<file path="src/rtl/byte_inst_sequencer_if.sv">
// Instruction handshake plus the byte_manip drive/return bus around byte_inst_sequencer.
interface byte_inst_sequencer_if #(
    parameter int DATA_W = 16
);
    logic [15:0]       inst;
    logic              inst_valid;
    logic              inst_ready;
    logic [2:0]        bm_op;
    logic [DATA_W-1:0] bm_dst_in;
    logic [7:0]        bm_byte;
    logic              bm_E;
    logic [DATA_W-1:0] bm_dst_out;
    logic              done;
    logic              illegal;

    modport slave (
        input  inst, inst_valid, bm_dst_out,
        output inst_ready, bm_op, bm_dst_in, bm_byte, bm_E, done, illegal
    );

    modport master (
        output inst, inst_valid, bm_dst_out,
        input  inst_ready, bm_op, bm_dst_in, bm_byte, bm_E, done, illegal
    );
endinterface

</file>
<file path="src/rtl/byte_inst_sequencer.sv">
// Accepts one byte-manipulation instruction at a time, feeds byte_manip from a register
// bank and writes its result back: IDLE -> DECODE -> EXEC -> WB (illegal words skip EXEC).
module byte_inst_sequencer #(
    parameter int unsigned       NREG    = 8,
    parameter int unsigned       DATA_W  = 16,
    parameter logic [DATA_W-1:0] RST_VAL = '0
) (
    input  logic                    clk,
    input  logic                    rst_n,
    byte_inst_sequencer_if.slave    bus,
    input  logic [$clog2(NREG)-1:0] dbg_addr,
    output logic [DATA_W-1:0]       dbg_data
);
    localparam logic [2:0]  OP_SWPB     = 3'd4;
    localparam logic [12:0] SWPB_PREFIX = 13'b0100_1101_1000_0;

    typedef enum logic [1:0] {IDLE, DECODE, EXEC, WB} state_t;

    typedef struct packed {
        logic       legal;
        logic [2:0] op;
        logic [7:0] imm;
        logic [2:0] dst;
    } dec_t;

    function automatic dec_t decode(input logic [15:0] w);
        dec_t d;
        d.legal = 1'b0;
        d.op    = 3'd0;
        d.imm   = 8'd0;
        d.dst   = w[2:0];
        if (w[15:13] == 3'b011) begin
            d.legal = 1'b1;
            d.op    = {1'b0, w[12:11]};
            d.imm   = w[10:3];
        end else if (w[15:3] == SWPB_PREFIX) begin
            d.legal = 1'b1;
            d.op    = OP_SWPB;
        end
        return d;
    endfunction

    state_t            state, state_d;
    logic [DATA_W-1:0] bank [NREG];
    logic [15:0]       inst_p0;
    logic [2:0]        dst_p1;
    logic [DATA_W-1:0] result_p2;
    logic              illegal_q;
    logic [2:0]        bm_op_q;
    logic [7:0]        bm_byte_q;
    logic [DATA_W-1:0] bm_dst_in_q;
    logic              inst_ready_c, bm_e_c, done_c, illegal_c;
    logic              accept, wb_en;
    dec_t              dec;

    assign dec    = decode(inst_p0);
    assign accept = bus.inst_valid && inst_ready_c;
    assign wb_en  = done_c && !illegal_q;

    always_ff @(posedge clk or negedge rst_n) begin
        if (!rst_n) begin
            state <= IDLE;
        end else begin
            state <= state_d;
        end
    end

    always_comb begin
        state_d      = state;
        inst_ready_c = 1'b0;
        bm_e_c       = 1'b0;
        done_c       = 1'b0;
        illegal_c    = 1'b0;
        case (state)
            IDLE: begin
                inst_ready_c = 1'b1;
                if (bus.inst_valid) state_d = DECODE;
            end
            DECODE: state_d = dec.legal ? EXEC : WB;
            EXEC: begin
                bm_e_c  = 1'b1;
                state_d = WB;
            end
            WB: begin
                done_c    = 1'b1;
                illegal_c = illegal_q;
                state_d   = IDLE;
            end
            default: state_d = IDLE;
        endcase
    end

    // Stage p0: instruction latched at accept; p1: destination index from decode;
    // p2: byte_manip result captured at the end of EXEC.
    always_ff @(posedge clk) begin
        if (accept)           inst_p0   <= bus.inst;
        if (state == DECODE)  dst_p1    <= dec.dst;
        if (state == EXEC)    result_p2 <= bus.bm_dst_out;
    end

    // byte_manip operands only move on the DECODE->EXEC edge, so they are stable
    // for the whole EXEC cycle and hold afterwards.
    always_ff @(posedge clk or negedge rst_n) begin
        if (!rst_n) begin
            bm_op_q     <= 3'd0;
            bm_byte_q   <= 8'd0;
            bm_dst_in_q <= '0;
            illegal_q   <= 1'b0;
        end else if (state == DECODE) begin
            illegal_q <= !dec.legal;
            if (dec.legal) begin
                bm_op_q     <= dec.op;
                bm_byte_q   <= dec.imm;
                bm_dst_in_q <= bank[dec.dst];
            end
        end
    end

    // Stage WB: register bank write; illegal words retire without touching it.
    always_ff @(posedge clk or negedge rst_n) begin
        if (!rst_n) begin
            for (int i = 0; i < int'(NREG); i++) bank[i] <= RST_VAL;
        end else if (wb_en) begin
            bank[dst_p1] <= result_p2;
        end
    end

    assign bus.inst_ready = inst_ready_c;
    assign bus.bm_op      = bm_op_q;
    assign bus.bm_byte    = bm_byte_q;
    assign bus.bm_dst_in  = bm_dst_in_q;
    assign bus.bm_E       = bm_e_c;
    assign bus.done       = done_c;
    assign bus.illegal    = illegal_c;
    assign dbg_data       = bank[dbg_addr];
endmodule
</file>
<file path="src/flat_wrapper.sv">
// flat-port wrapper written by rule: the top's interface ports become plain ports
module byte_inst_sequencer_flat 
#(
    parameter int unsigned       NREG    = 8,
    parameter int unsigned       DATA_W  = 16,
    parameter logic [DATA_W-1:0] RST_VAL = '0
)
  (clk, rst_n, dbg_addr, dbg_data, bus_inst, bus_inst_valid, bus_bm_dst_out, bus_inst_ready, bus_bm_op, bus_bm_dst_in, bus_bm_byte, bus_bm_E, bus_done, bus_illegal);
  byte_inst_sequencer_if #(.DATA_W(DATA_W)) bus_i ();
  input  logic clk;
  input  logic rst_n;
  input  logic [$clog2(NREG)-1:0] dbg_addr;
  output logic [DATA_W-1:0] dbg_data;
  input wire logic [$bits(bus_i.inst)-1:0] bus_inst;
  input wire logic [$bits(bus_i.inst_valid)-1:0] bus_inst_valid;
  input wire logic [$bits(bus_i.bm_dst_out)-1:0] bus_bm_dst_out;
  output wire logic [$bits(bus_i.inst_ready)-1:0] bus_inst_ready;
  output wire logic [$bits(bus_i.bm_op)-1:0] bus_bm_op;
  output wire logic [$bits(bus_i.bm_dst_in)-1:0] bus_bm_dst_in;
  output wire logic [$bits(bus_i.bm_byte)-1:0] bus_bm_byte;
  output wire logic [$bits(bus_i.bm_E)-1:0] bus_bm_E;
  output wire logic [$bits(bus_i.done)-1:0] bus_done;
  output wire logic [$bits(bus_i.illegal)-1:0] bus_illegal;
  assign bus_i.inst = bus_inst;
  assign bus_i.inst_valid = bus_inst_valid;
  assign bus_i.bm_dst_out = bus_bm_dst_out;
  assign bus_inst_ready = bus_i.inst_ready;
  assign bus_bm_op = bus_i.bm_op;
  assign bus_bm_dst_in = bus_i.bm_dst_in;
  assign bus_bm_byte = bus_i.bm_byte;
  assign bus_bm_E = bus_i.bm_E;
  assign bus_done = bus_i.done;
  assign bus_illegal = bus_i.illegal;
  byte_inst_sequencer #(.NREG(NREG), .DATA_W(DATA_W), .RST_VAL(RST_VAL)) u_core (.clk(clk), .rst_n(rst_n), .bus(bus_i), .dbg_addr(dbg_addr), .dbg_data(dbg_data));
endmodule
</file>
<file path="config.mk">
export PLATFORM = ihp-sg13g2
export DESIGN_NAME = byte_inst_sequencer_flat
export DESIGN_NICKNAME = d
export VERILOG_FILES = /design/src/rtl/byte_inst_sequencer_if.sv /design/src/rtl/byte_inst_sequencer.sv /design/src/flat_wrapper.sv
export SDC_FILE = /design/constraint.sdc
export NUM_CORES = 1
export LEC_CHECK = 0
export BUFFER_PORTS_ARGS = -buffer_cell sg13g2_buf_4
export CAP_MARGIN = 25
export CORE_AREA = 30 30 197 200
export DETAILED_ROUTE_END_ITERATION = 7
export DIE_AREA = 0 0 227 230
export PLACE_DENSITY = 0.87
export SLEW_MARGIN = 0
export SYNTH_ARGS = -nofsm -noshare
export SYNTH_HDL_FRONTEND = slang
export SYNTH_SLANG_ARGS = --single-unit
</file>
<file path="constraint.sdc">
create_clock -name clk -period 3.3 [get_ports clk]
set_input_delay 0.66 -clock clk [delete_from_list [all_inputs] [get_ports clk]]
set_output_delay 0.66 -clock clk [all_outputs]
set_load 0.05 [all_outputs]
</file>
<file path="ihp-sg13g2_excerpts/config.mk">
# Excerpt of ihp-sg13g2/config.mk
# The design's config.mk overrides what is set with ?=.
export DONT_USE_CELLS += \
sg13g2_lgcp_1 \
sg13g2_sighold \
sg13g2_slgcp_1 \
sg13g2_dfrbp_2
export MIN_ROUTING_LAYER    ?= Metal2
export MAX_ROUTING_LAYER    ?= Metal5
</file>
<file path="ihp-sg13g2_excerpts/tech.lef">
# Excerpt of ihp-sg13g2/lef/sg13g2_tech.lef
LAYER Metal2
  TYPE ROUTING ;
  DIRECTION VERTICAL ;
  PITCH 0.48 ;
  WIDTH 0.20 ;
END Metal2
LAYER Metal3
  TYPE ROUTING ;
  DIRECTION HORIZONTAL ;
  PITCH 0.42 ;
  WIDTH 0.20 ;
END Metal3
LAYER Metal4
  TYPE ROUTING ;
  DIRECTION VERTICAL ;
  PITCH 0.48 ;
  WIDTH 0.20 ;
END Metal4
LAYER Metal5
  TYPE ROUTING ;
  DIRECTION HORIZONTAL ;
  PITCH 0.42 ;
  WIDTH 0.20 ;
END Metal5
# Excerpt of ihp-sg13g2/lef/sg13g2_stdcell.lef
SITE CoreSite
  CLASS CORE ;
  SIZE 0.48 BY 3.78 ;
END CoreSite
</file>
<file path="ihp-sg13g2_excerpts/setRC.tcl">
# Excerpt of ihp-sg13g2/setRC.tcl
# Resistance in kohm and capacitance in pF, per um of wire. Final timing uses extracted values instead.
set_layer_rc -layer Metal2 -resistance 2.53519E-03 -capacitance 1.69121E-04
set_layer_rc -layer Metal3 -resistance 1.54329E-03 -capacitance 1.82832E-04
set_layer_rc -layer Metal4 -resistance 6.31424E-04 -capacitance 1.66454E-04
set_layer_rc -layer Metal5 -resistance 6.84051E-04 -capacitance 8.57431E-05
set_wire_rc -signal -resistance 2.07259E-03 -capacitance 1.73072E-04
set_wire_rc -clock -resistance 2.48603E-03 -capacitance 1.44812E-04
</file>
<file path="ihp-sg13g2_excerpts/cells.lib">
/* Excerpt of the cell library that the flow read, with its values unchanged. It holds, for a
   selection of cell families, the type with the most total area after synthesis of run 1. It also
   covers part of the worst setup path after layout of run 1. Some of that path's arcs have their
   delay table, with only the index points near the path's slews and loads. Where several tables fit
   an arc's edges, the slowest sets its delay; tables that set no delay on this path are left out.
   Further tables are examples, with their first few index points only. Everything else is left out.
   */
/* ihp-sg13g2/lib/sg13g2_stdcell_typ_1p20V_25C.lib */
library (sg13g2_stdcell_typ_1p20V_25C) {
  delay_model : table_lookup;
  capacitive_load_unit (1,pf);
  leakage_power_unit : "1pW";
  time_unit : "1ns";
  voltage_unit : "1V";
  nom_temperature : 25;
  nom_voltage : 1.2;
  operating_conditions (sg13g2_stdcell_typ_1p20V_25C) {
    process : 1;
    temperature : 25;
    voltage : 1.2;
  }
  power_lut_template (POWER_7x7ds1) {
    variable_1 : input_transition_time;
    variable_2 : total_output_net_capacitance;
  }
  lu_table_template (TIMING_DELAY_7x7ds1) {
    variable_1 : input_net_transition;
    variable_2 : total_output_net_capacitance;
  }
  power_lut_template (passive_POWER_7x1ds1) {
    variable_1 : input_transition_time;
  }
  cell (sg13g2_a21o_1) {
    area : 12.7008;
    cell_leakage_power : 158.296;
    pin (X) {
      direction : "output";
      function : "((A1*A2)+B1)";
    }
    pin (A1) {
      direction : "input";
      capacitance : 0.00271758;
    }
    pin (A2) {
      direction : "input";
      capacitance : 0.00280734;
    }
    pin (B1) {
      direction : "input";
      capacitance : 0.00263163;
    }
  }
  cell (sg13g2_and2_1) {
    area : 9.072;
    cell_leakage_power : 137.61;
    pin (X) {
      direction : "output";
      function : "(A*B)";
    }
    pin (A) {
      direction : "input";
      capacitance : 0.00254256;
    }
    pin (B) {
      direction : "input";
      capacitance : 0.00253612;
    }
  }
  cell (sg13g2_buf_1) {
    area : 7.2576;
    pin (X) {
      direction : "output";
      function : "A";
      timing () {
        related_pin : "A";
        timing_sense : positive_unate;
        timing_type : combinational;
        cell_rise (TIMING_DELAY_7x7ds1) {
          index_1 ("0.0186, 0.0966, 0.174");
          index_2 ("0.0648, 0.108");
          values ( \
            "0.230819, 0.350969", \
            "0.26469, 0.385024", \
            "0.286279, 0.406452" \
          );
        }
      }
    }
    pin (A) {
      direction : "input";
      capacitance : 0.00226339;
    }
  }
  cell (sg13g2_buf_4) {
    area : 14.5152;
    pin (X) {
      direction : "output";
      function : "A";
      timing () {
        related_pin : "A";
        timing_sense : positive_unate;
        timing_type : combinational;
        cell_rise (TIMING_DELAY_7x7ds1) {
          index_1 ("0.0186, 0.0966");
          index_2 ("0.001, 0.0936");
          values ( \
            "0.0708627, 0.146472", \
            "0.112562, 0.189354" \
          );
        }
        cell_fall (TIMING_DELAY_7x7ds1) {
          index_1 ("0.0186, 0.0966, 0.174");
          index_2 ("0.001, 0.0936");
          values ( \
            "0.0624446, 0.126646", \
            "0.0998451, 0.165055", \
            "0.124525, 0.191821" \
          );
        }
      }
    }
    pin (A) {
      direction : "input";
      capacitance : 0.00370215;
    }
  }
  cell (sg13g2_buf_8) {
    area : 23.5872;
    cell_leakage_power : 692.69;
    pin (X) {
      direction : "output";
      function : "A";
    }
    pin (A) {
      direction : "input";
      capacitance : 0.00856578;
    }
  }
  cell (sg13g2_dfrbpq_1) {
    area : 48.9888;
    cell_leakage_power : 510.516;
    pin (Q) {
      direction : "output";
      function : "IQ";
    }
    pin (CLK) {
      direction : "input";
      capacitance : 0.00276968;
      internal_power () {
        rise_power (passive_POWER_7x1ds1) {
          index_1 ("0.0186, 0.0966");
          values ( \
            "0.0110468, 0.0106605" \
          );
        }
      }
    }
    pin (D) {
      direction : "input";
      capacitance : 0.00141962;
    }
    pin (RESET_B) {
      direction : "input";
      capacitance : 0.00508666;
    }
    ff (IQ,IQN) {
      clear : "RESET_B'";
      clocked_on : "CLK";
      next_state : "D";
    }
  }
  cell (sg13g2_mux2_1) {
    area : 18.144;
    cell_leakage_power : 246.339;
    pin (X) {
      direction : "output";
      function : "(!S*A0)+(S*A1)";
      timing () {
        related_pin : "A0";
        timing_sense : positive_unate;
        timing_type : combinational;
        cell_fall (TIMING_DELAY_7x7ds1) {
          index_1 ("0.0186, 0.0966");
          index_2 ("0.001, 0.0234, 0.039");
          values ( \
            "0.0971854, 0.171616, 0.209093", \
            "0.128783, 0.204304, 0.241968" \
          );
        }
      }
      internal_power () {
        related_pin : "S";
        rise_power (POWER_7x7ds1) {
          index_1 ("0.0186, 0.0966");
          index_2 ("0.001, 0.0234");
          values ( \
            "0.00907677, 0.00945737", \
            "0.00898543, 0.00934673" \
          );
        }
      }
    }
    pin (A0) {
      direction : "input";
      capacitance : 0.00278055;
    }
    pin (A1) {
      direction : "input";
      capacitance : 0.00288461;
    }
    pin (S) {
      direction : "input";
      capacitance : 0.00505031;
    }
  }
  cell (sg13g2_mux4_1) {
    area : 38.1024;
    pin (X) {
      direction : "output";
      function : "(A0*(!S0*!S1))+(A1*(S0*!S1))+(A2*(!S0*S1))+(A3*(S0*S1))";
      timing () {
        related_pin : "S0";
        timing_sense : negative_unate;
        timing_type : combinational;
        when : "(A2 * !A3 * S1)";
        cell_fall (TIMING_DELAY_7x7ds1) {
          index_1 ("0.3294, 0.6408");
          index_2 ("0.001, 0.0234");
          values ( \
            "0.296848, 0.377372", \
            "0.352369, 0.433161" \
          );
        }
      }
    }
    pin (A0) {
      direction : "input";
      capacitance : 0.0027824;
    }
    pin (A1) {
      direction : "input";
      capacitance : 0.00275974;
    }
    pin (A2) {
      direction : "input";
      capacitance : 0.00278105;
    }
    pin (A3) {
      direction : "input";
      capacitance : 0.00284281;
    }
    pin (S0) {
      direction : "input";
      capacitance : 0.00824878;
    }
    pin (S1) {
      direction : "input";
      capacitance : 0.00501805;
    }
  }
}
</file>
Use of the excerpt's cells after synthesis of run 1 --
Cells by type:
- dfrbpq_1 | number 193, area 9454.8 µm²
- mux2_1 | number 187, area 3392.9 µm²
- mux4_1 | number 64, area 2438.6 µm²
- buf_8 | number 11, area 259.5 µm²
- buf_1 | number 34, area 246.8 µm²
- a21o_1 | number 10, area 127.0 µm²
- and2_1 | number 11, area 99.8 µm²
- buf_4 | number 2, area 29.0 µm²
- other types (23) | number 88, area 1300.9 µm²
- total | number 600, area 17349.3 µm²

Worst setup path after layout of run 1, arc by arc --
With extracted wires. A load is pins plus wire; the timer also models wire resistance, so a delay can differ from the table's value at that load.
Launch: kind input-to-output, arrival at the input port 0.6600 ns
Arc by arc:
- buf_4 | pins A->X, edge in and out rise->rise, wire delay to the input 0.0001 ns, slew at the input 0.0003 ns, load capacitance 0.0880 pF, cell delay 0.1290 ns
- buf_1 | pins A->X, edge in and out rise->rise, wire delay to the input 0.0051 ns, slew at the input 0.1029 ns, load capacitance 0.0995 pF, cell delay 0.3617 ns
- mux4_1 | pins S0->X, edge in and out rise->fall, wire delay to the input 0.0023 ns, slew at the input 0.4069 ns, load capacitance 0.0062 pF, cell delay 0.3293 ns
- mux2_1 | pins A0->X, edge in and out fall->fall, wire delay to the input 0.0001 ns, slew at the input 0.0543 ns, load capacitance 0.0063 pF, cell delay 0.1292 ns
- buf_4 | pins A->X, edge in and out fall->fall, wire delay to the input 0.0001 ns, slew at the input 0.0434 ns, load capacitance 0.0558 pF, cell delay 0.1118 ns
At the end point: arrival 1.7298 ns, data required time 2.6400 ns, path slack 0.9102 ns

==> flow_summary.ini, run 1 <==
[floorplanning]
die_h_um = 230
initial_core_util_pct = 62.6
io_pins = 85
num_rows = 44
taps = 0
core_mm2 = 0.0277
die_w_um = 227
dieArea_mm2 = 0.0522

[clock_tree]
cts_tree = done
insertion_delay_ns = 0.37
cts_buffer_depth = 3
clk_pin_slew_ns = 0.03
cts_resized = 0
cts_root_buffer = buf_8
cts_setup_buffers = 0
numCtsBuffers = 49
cts_sinks = 193
ctsHtreeMaxLevel = 5
cts.hold.buffers_added = 0

[routing]
vias = 5604
ant_nets = 0
wirelength_um = 31800
avgRoutedWirePerCell_um = 40.4
route.detailed.drc = 0
drtIter0Drc = 264
firstDrtPassIters = 4
vias_per_cell = 7.11

[logic_synthesis]
ys_seq_area_share_pct = 54.5
synth_top_area_cell = dfrbpq_1
synthesis.instances = 600
syn_area_mm2 = 0.0173
yosys-top-cells-area = dfrbpq_1 54%, mux2_1 20%, mux4_1 14%, mux2_2 2.8%, buf_8 1.5%
syn_avg_cell_area_um2 = 28.9
synth-seq-cells = 193
netlist-cell-type-count = 31
yosysWarningCount = 1
yosysTopAreaCellShare_pct = 54.5

[timing]
fin_tns_setup_ns = 0
fin_hold_ws_ns = 0.295
finClkSkew_ns = 0.00559
period_share_pct = 72.4
drv_fanout = 1
maxSlewHeadroom_pct = 63.1
fmax_mhz = 418
rsz0062_at_grt = no
postLayoutSetupSlackWorst_ns = 0.910
finalHoldViolations = 0
min_period_ns = 2.39
setup_viol = 0
drv_slew = 0
tightest_slew_ns = 0.926

[power_and_ir_drop]
intPower_mw = 6.92
p_leak_nw = 652
p_comb_share_pct = 25.5
fin_total_pwr_mw = 8.96
power_density_mw_per_mm2 = 447
pwr-share-clk_pct = 23.9
ir_worst_vdd_uv = 9340
pwr-share-seq_pct = 50.7
swShare_pct = 22.7
switching_power_mw = 2.04

[cells_and_area]
layout.nets = 827
diodes = 0
layout.cells.non_filler = 788
syn2layout_area_growth_pct = 15.6
drive_above_1_share_pct = 20.9

[outcome]
status = finished, violations left
violations = max-fanout violations

[placed_design]
place_ws_ns = 0.898
io_buffers = 84
numPlacedInstances = 738
hpwlAfterDp_um = 23600
gp_congestion = 0.528

[critical_path]
worst_ep_required_time_ns = 2.64
worstSetupEndpointType = output port
critPathLaunchType = input port
worstPathArrival_ns = 1.73
critPathKind = in -> out
critical_path.max_fanout = 8

[run]
cap_viol_max_count = 0

[grt]
overflow = 0
grt_pass1_vias = 6153
grt_max_degree = 17
grt_usage_pct = 8.22
antenna_found_initial = 0
grt_pass1_wl_um = 48000

[min_path]
hp-class = reg -> reg
-- path summary, 6_finish.rpt --
check                                           startpoint                         endpoint  slack [ns]  cells after the start
min reg2reg                u_core.bus.bm_op[2]$_DFFE_PN0P_  u_core.bus.bm_op[2]$_DFFE_PN0P_        0.30                      2
max in group asynchronous                            rst_n      u_core.bank[48]$_DFFE_PN0P_        1.96                      5
min in group asynchronous                            rst_n      u_core.bank[55]$_DFFE_PN0P_        0.65                      2
max reg2reg                    u_core.state[1]$_DFFE_PN0P_     u_core.bank[119]$_DFFE_PN0P_        1.41                      5
max                                            dbg_addr[2]                      dbg_data[7]        0.91                      5
min                        u_core.bus.bm_op[2]$_DFFE_PN0P_  u_core.bus.bm_op[2]$_DFFE_PN0P_        0.30                      2
-- cell families (layout without fill, tap and decap cells) --
| group | Yosys count | after routing | share of synthesized area, % |
|---|---|---|---|
| mux | 275 | 275 | 36.4 |
| flops | 193 | 193 | 54.5 |
| simple gates | 43 | 43 | 2.68 |
| buf+inv | 72 | 226 | 5.33 |
| compound gates | 16 | 16 | 1.08 |
| other cells | 1 | 35 | 0.0418 |
-- layout make-up --
type / instances / area [µm²]
flip-flops and latches: 193 / 9450
fillers: 1040 / 7640
multi-input cells: 334 / 6960
repair buffers: 171 / 1850
clock buffers: 49 / 1500
tie cells: 35 / 254
inverters: 5 / 27.2
clock inverters: 1 / 5.44
-- flip-flops by register name (all words and copies together) (netlist names), 2 cells and up --
signal	flops
u_core.bank	128
u_core.bus.bm_byte	8
u_core.dst_p1	3
u_core.bus.bm_dst_in	16
u_core.inst_p0	16
u_core.state	2
u_core.result_p2	16
u_core.bus.bm_op	3
-- critical path, cell delays in order --
cell and delay [ns]:
buf_4 0.13, buf_1 0.36, mux4_1 0.33, mux2_1 0.13
buf_4 0.11
-- per-layer routing --
metal / up-vias / track usage [%] / wire length (µm)
Metal1: 2805 / - / -
Metal3: 74 / 12.4 / 13600
Metal5: - / 0 / 0
Metal4: 0 / 0.0937 / 496
Metal2: 2725 / 21.4 / 17800
-- power groups by stage --
stage               clock network (mW)  logic, mW  registers (mW)
finish                            2.14       2.28            4.54
global placement                     0       2.23            4.52
global route                      2.25       2.42            4.60
detailed placement                   0       2.28            4.56
floorplan                            0       1.79            4.48
CTS                               2.15       2.30            4.53
-- metrics by stage --
step / util (%) / area, µm²
3_5_place_dp: 67.0 / 18500
5_1_grt: 72.4 / 20100
4_1_cts: 72.4 / 20100
6_report: 72.4 / 20100
2_1_floorplan: - / 17600
3_3_place_gp: 67.0 / 18500
-- cells in the final DEF (no fill, tap or decap), types with 2 or more instances in the layout --
cell type  synthesis  layout
nor2b_1            3       3
buf_4              2      84
nand2b_1           6       6
or4_1              2       2
nand2_1            2       2
buf_1             34      87
nor2_1             2       2
mux4_1            64      64
nor4_1             5       5
a21o_1            10      10
a21oi_1            3       3
nor3_2             4       4
inv_1              5       6
mux2_2            24      24
and2_1            11      11
buf_16             5      16
tiehi              1      35
o21ai_1            2       2
buf_8             11      33
mux2_1           187     187
dfrbpq_1         193     193
-- synth_stat cells --
cell	n
dfrbpq_1	193
mux2_1	187
mux4_1	64
buf_1	34
mux2_2	24
buf_2	15
and2_1	11
buf_8	11
a21o_1	10
nand2b_1	6
buf_16	5
inv_1	5
nor4_1	5
nor3_2	4
a21oi_1	3
nor2b_1	3
buf_4	2
nand2_1	2
nor2_1	2
o21ai_1	2
or4_1	2
a221oi_1	1
and2_2	1
and3_1	1
nand2_2	1
nand2b_2	1
nand3_1	1
nand3b_1	1
nor4_2	1
or3_1	1
tiehi	1
No activity file was read; power rests on OpenSTA's default activity.
==> inputs of run 2 (changes only) <==
ABC_AREA = 1   (was unset)
CORE_AREA = 30 30 218 221   (was 30 30 197 200)
DIE_AREA = 0 0 248 251   (was 0 0 227 230)
PLACE_DENSITY = 0.78   (was 0.87)
clock period = 2 ns   (was 3.3 ns; I/O delays follow)
==> run 2 against run 1 <==
Compared with the run above:
- cell count increased by 100%
- count of clock-buffer cells in the layout unchanged
- non-clock buffer count increased by 78
- combinational power increased by 100%
- first-iteration DRC count increased to 3.0 times the previous value
- the run still ends with max-fanout violations unresolved
- via count increased by 73%
- power increased by 79%
- synthesized cell count increased by 120%
- clock skew increased by 0.016 ns
- synthesized area increased by 8.1%
- utilization decreased by 11 points
- clock power increased by 67%
==> flow_summary.ini, run 2 <==
[floorplanning]
initial_core_util_pct = 52.9
die_h_um = 251
num_rows = 50
taps = 0
io_pins = 85
die_w_um = 248
core_mm2 = 0.0355
dieArea_mm2 = 0.0622

[timing]
fmax_mhz = 554
setup_viol = 0
fin_tns_setup_ns = 0
tightest_slew_ns = 0.320
period_share_pct = 90.2
finalHoldViolations = 0
drv_fanout = 1
drv_slew = 0
min_period_ns = 1.80
rsz0062_at_grt = no
finClkSkew_ns = 0.0216
fin_hold_ws_ns = 0.175
maxSlewHeadroom_pct = 87.2

[placed_design]
numPlacedInstances = 1533
placed_area_mm2 = 0.0204
hpwlAfterDp_um = 32900
gp_congestion = 0.537
io_buffers = 84

[critical_path]
r2r-end = u_core.bus.bm_dst_in[11]$_DFFE_PN0P_
crit_family = buffers and inverters
cp_slowest_cell = buf_1
r2r-start = u_core.inst_p0[2]$_DFFE_PP_
worstSetupEndpointType = output port
startpoint = dbg_addr[0]
path_buf_inv = 4
r2r_slack_ns = 0.53
endpoint = dbg_data[6]
worst_ep_required_time_ns = 1.60
critPathKind = in -> out
path_cells = buf_4 > buf_1 > buf_1 > a21oi_1 > o21ai_1 > nand2_1 > nor2_1 > a21oi_1 > buf_4
cpPeakStageDelay_ns = 0.20
worstPathArrival_ns = 1.40
critPathLaunchType = input port
crit_cells = 9
critical_path.max_fanout = 8
worst-r2r-cell-count = 11

[power_and_ir_drop]
ir_worst_vdd_uv = 10900
power_density_mw_per_mm2 = 733
p_leak_nw = 975

[clock_tree]
ctsHtreeMaxLevel = 5
cts_setup_buffers = 0
cts_tree = done
insertion_delay_ns = 0.38
cts_sinks = 193
numCtsBuffers = 49
cts_root_buffer = buf_8
cts_buffer_depth = 3
clk_pin_slew_ns = 0.03
cts.hold.buffers_added = 0
cts_resized = 0

[routing]
avgRoutedWirePerCell_um = 26.5
wl_metal3_um = 18400
metal2Wirelength_um = 20300
vias_per_cell = 6.12
maxUsedRoutingLayer = Metal5
dr_wl_metal4_um = 3280
firstDrtPassIters = 5
route.detailed.drc = 0
drtIter0Drc = 789
ant_nets = 0
wirelength_um = 42000
vias = 9695

[outcome]
status = finished, violations left
violations = max-fanout violations

[cells_and_area]
largest_reg_flops = 128
final_cell_mix = 487 x nand2_1, 197 x o21ai_1, 193 x dfrbpq_1, 156 x buf_1, 137 x inv_1
drive_above_1_share_pct = 10.3
design_area_mm2 = 0.0219
final_common_cell = nand2_1
regMostFlops = u_core.bank
layout.nets = 1622
syn2layout_area_growth_pct = 16.9
diodes = 0
layout.cells.non_filler = 1583
regArea_mm2 = 0.00945
nFillCells = 1883
final_util_pct = 61.8
multiInputGateArea_mm2 = 0.00749

[logic_synthesis]
netlist-cell-type-count = 22
synth-seq-cells = 193
syn_avg_cell_area_um2 = 14.0
synthTopCellsByCount = 487 x nand2_1, 197 x o21ai_1, 193 x dfrbpq_1
synth_top_area_cell = dfrbpq_1
yosysTopAreaCellShare_pct = 50.4
syn_area_mm2 = 0.0188
synthFlopType = dfrbpq_1
yosys-top-cells-area = dfrbpq_1 50%, nand2_1 19%, o21ai_1 9.5%, inv_1 3.9%, a21oi_1 3.4%
ys_seq_area_share_pct = 50.4
synthesis.instances = 1336
yosysMostFrequentCell = nand2_1
yosysWarningCount = 1

[run]
cap_viol_max_count = 0

[grt]
antenna_found_initial = 0
grt_usage_pct = 8.94
grt_pass1_wl_um = 64300
grt_pass1_vias = 9330
grt_max_degree = 17
overflow = 0

[min_path]
hp-class = in -> reg
run 2: how the worst min path moves through the flow:
stage	cells past startpoint	slack [ns]	from	endpoint
after floorplan	2	0.27	u_core.bank[100]$_DFFE_PN0P_	u_core.bank[100]$_DFFE_PN0P_
after global placement	2	0.28	u_core.bus.bm_op[0]$_DFFE_PN0P_	u_core.bus.bm_op[0]$_DFFE_PN0P_
after detailed placement	2	0.28	u_core.bank[55]$_DFFE_PN0P_	u_core.bank[55]$_DFFE_PN0P_
after CTS	3	0.15	bus_bm_dst_out[15]	u_core.result_p2[15]$_DFFE_PP_
after global routing	3	0.10	bus_bm_dst_out[2]	u_core.result_p2[2]$_DFFE_PP_
final	3	0.18	bus_bm_dst_out[15]	u_core.result_p2[15]$_DFFE_PP_
run 2: area by class of cell:
cell class              instances  share of cell area [%]
flip-flops and latches        193                    43.1
multi-input cells             916                    34.1
repair buffers                249                    11.2
clock buffers                  49                    6.86
inverters                     140                    3.51
tie cells                      35                    1.16
clock inverters                 1                  0.0248
run 2: logic make-up (layout without fill, tap and decap cells):
group	count (synthesis)	count (layout)	synth area share (%)
AND/OR/NAND/NOR	620	620	24.9
buffers and inverters	226	439	9.66
other	1	35	0.0387
flip-flops	193	193	50.4
AO/OA/AOI/OAI	285	285	14.0
multiplexers	11	11	1.06
run 2: power by group:
part	switching (mW)	total (mW)	internal, mW
Sequential	0.604	7.87	7.26
Clock	1.19	3.57	2.38
Combinational	3.07	4.63	1.56
run 2: metrics by stage:
stage	total power [mW]	setup slack, ns
global route	16.9	0.102
detailed placement	12.5	0.205
CTS	16.1	0.200
finish	16.1	0.195
global placement	12.3	0.238
floorplan	10.8	0.383
run 2: tightest hold or removal path, delay by kind of cell:
family          cells  cell delay, ns
buf+inv             1            0.06
compound gates      1            0.04
simple gates        1            0.03
run 2: routing by layer:
metal / up-vias / GRT usage (%)
Metal3: 462 / 13.8
Metal2: 4380 / 22.5
Metal4: 6 / 0.599
Metal1: 4847 / -
Metal5: - / 0
==> inputs of run 3 (changes only) <==
CORE_AREA = 30 30 295 298   (was 30 30 218 221)
DIE_AREA = 0 0 325 328   (was 0 0 248 251)
PLACE_DENSITY = 0.45   (was 0.78)
==> run 3 against run 2 <==
Compared with the run above:
- wire length grew 11%
- sequential cell count is the same
- cell count rose by 0.95%
- the flow still finishes with violations (max-fanout violations)
- combinational power hardly changed
- die area increased by 71%
- sequential power is essentially flat
==> flow_summary.ini, run 3 (synthesis results as in run 2) <==
[min_path]
hp-class = in -> reg

[routing]
ant_nets = 0
drtIter0Drc = 415
firstDrtPassIters = 4
route.detailed.drc = 0
vias = 9222
dr_wl_metal4_um = 742
wl_metal3_um = 23500
vias_per_cell = 5.77
avgRoutedWirePerCell_um = 29.1
metal2Wirelength_um = 22200
wirelength_um = 46500

[timing]
finalHoldViolations = 0
drv_fanout = 1
drv_slew = 0
fmax_mhz = 531
fin_tns_setup_ns = 0
rsz0062_at_grt = no
finClkSkew_ns = 0.00833
setup_viol = 0
tightest_slew_ns = 0.304
maxSlewHeadroom_pct = 87.9
fin_hold_ws_ns = 0.181
min_period_ns = 1.88
period_share_pct = 94.2

[power_and_ir_drop]
pwr-share-seq_pct = 48.6
intPower_mw = 11.2
switching_power_mw = 4.92
p_leak_nw = 3080
swShare_pct = 30.4
power_density_mw_per_mm2 = 730
ir_worst_vdd_uv = 22300
p_comb_share_pct = 28.8
pwr-share-clk_pct = 22.6

[floorplanning]
dieArea_mm2 = 0.107
initial_core_util_pct = 26.8
io_pins = 85
die_w_um = 325
core_mm2 = 0.0700
num_rows = 70
taps = 0
die_h_um = 328

[cells_and_area]
diodes = 0
nFillCells = 4800
final_cell_mix = 487 x nand2_1, 197 x o21ai_1, 193 x dfrbpq_1, 150 x buf_1, 137 x inv_1
final_common_cell = nand2_1
syn2layout_area_growth_pct = 18.0
drive_above_1_share_pct = 11.5
largest_reg_flops = 128
design_area_mm2 = 0.0221
regMostFlops = u_core.bank
layout.nets = 1637

[critical_path]
cp_slowest_cell = a21oi_1
path_cells = buf_4 > inv_2 > buf_2 > buf_1 > nand2_1 > o21ai_1 > a22oi_1 > a21oi_1 > buf_4
worstPathArrival_ns = 1.48
worst_ep_required_time_ns = 1.60
critPathKind = in -> out
critPathLaunchType = input port
crit_top_cell = buf_4
cpPeakStageDelay_ns = 0.20
critical_path.max_fanout = 8
worstSetupEndpointType = output port

[outcome]
violations = max-fanout violations
status = finished, violations left

[clock_tree]
clk_pin_slew_ns = 0.03
cts_tree = done
ctsHtreeMaxLevel = 5
cts.hold.buffers_added = 0
cts_buffer_depth = 3
cts_sinks = 193
insertion_delay_ns = 0.38
numCtsBuffers = 49
cts_root_buffer = buf_8

[run]
cap_viol_max_count = 0

[grt]
grt_max_degree = 17
overflow = 0
grt_pass1_vias = 9641
antenna_found_initial = 0
grt_pass1_wl_um = 69000
grt_usage_pct = 5.69

[placed_design]
placed_area_mm2 = 0.0206
gp_congestion = 0.498
io_buffers = 84
hpwlAfterDp_um = 36500
[run 3: changes by cell type in the layout (fill, tap and decap cells not counted), sizes merged]
cell | previous run | this run
buf | 298 | 313
[run 3: metal layers]
metal / share of wire [%] / GRT usage (%)
Metal5: 0 / 0
Metal4: 1.6 / 0
Metal3: 51 / 10.5
Metal2: 48 / 12.4
[run 3: cell type report]
cell class                 instances  area (µm²)  area share [%]
inverter                         140         769            3.47
tie                               35         254            1.15
sequential                       193        9450            42.7
clock buffer                      49        1500            6.79
timing repair buffer             264        2670            12.1
multi-input combinational        916        7490            33.8
clock inverter                     1        5.44          0.0246
[run 3: path summary, 6_finish.rpt]
path	start	end	slack (ns)	cells after the start
setup / recovery	dbg_addr[2]	dbg_data[13]	0.12	9
hold / removal	bus_bm_dst_out[10]	u_core.result_p2[10]$_DFFE_PP_	0.18	3
setup reg to reg	u_core.inst_p0[2]$_DFFE_PP_	u_core.bus.bm_dst_in[11]$_DFFE_PN0P_	0.58	11
hold reg to reg	u_core.bank[55]$_DFFE_PN0P_	u_core.bank[55]$_DFFE_PN0P_	0.29	2
max in group asynchronous	rst_n	u_core.bank[21]$_DFFE_PN0P_	1.16	4
min in group asynchronous	rst_n	u_core.bank[38]$_DFFE_PN0P_	0.39	2
[run 3: critical path, delay by kind of cell]
family          cells  cell delay (ns)
compound gates      3             0.33
buf+inv             5             0.69
simple gates        1             0.07
[run 3: per-stage QoR]
step                utilization (%)  power, mW  instances  worst slack (ns)
finish                         31.6       16.2       1598             0.117
global route                   31.6       17.1       1598            0.0493
CTS                            31.6       16.3       1598            0.0457
detailed placement             29.5       12.6       1548            0.0452
global placement               29.5       12.6       1547             0.147
floorplan                         -       10.8       1370             0.383
[run 3: power by group through the flow]
stage	Clock (mW)	Sequential (mW)	Combinational, mW
6_report	3.65	7.85	4.66
5_1_grt	3.88	7.98	5.28
4_1_cts	3.71	7.87	4.74
3_5_place_dp	0	7.91	4.72
3_3_place_gp	0	7.90	4.72
2_1_floorplan	0	8.01	2.80
[run 3: timing repair]
item / in CTS / in global routing
setup buffers: 0 / 0
resized for setup: 0 / 2
endpoints found under the setup margin: 0 / 3
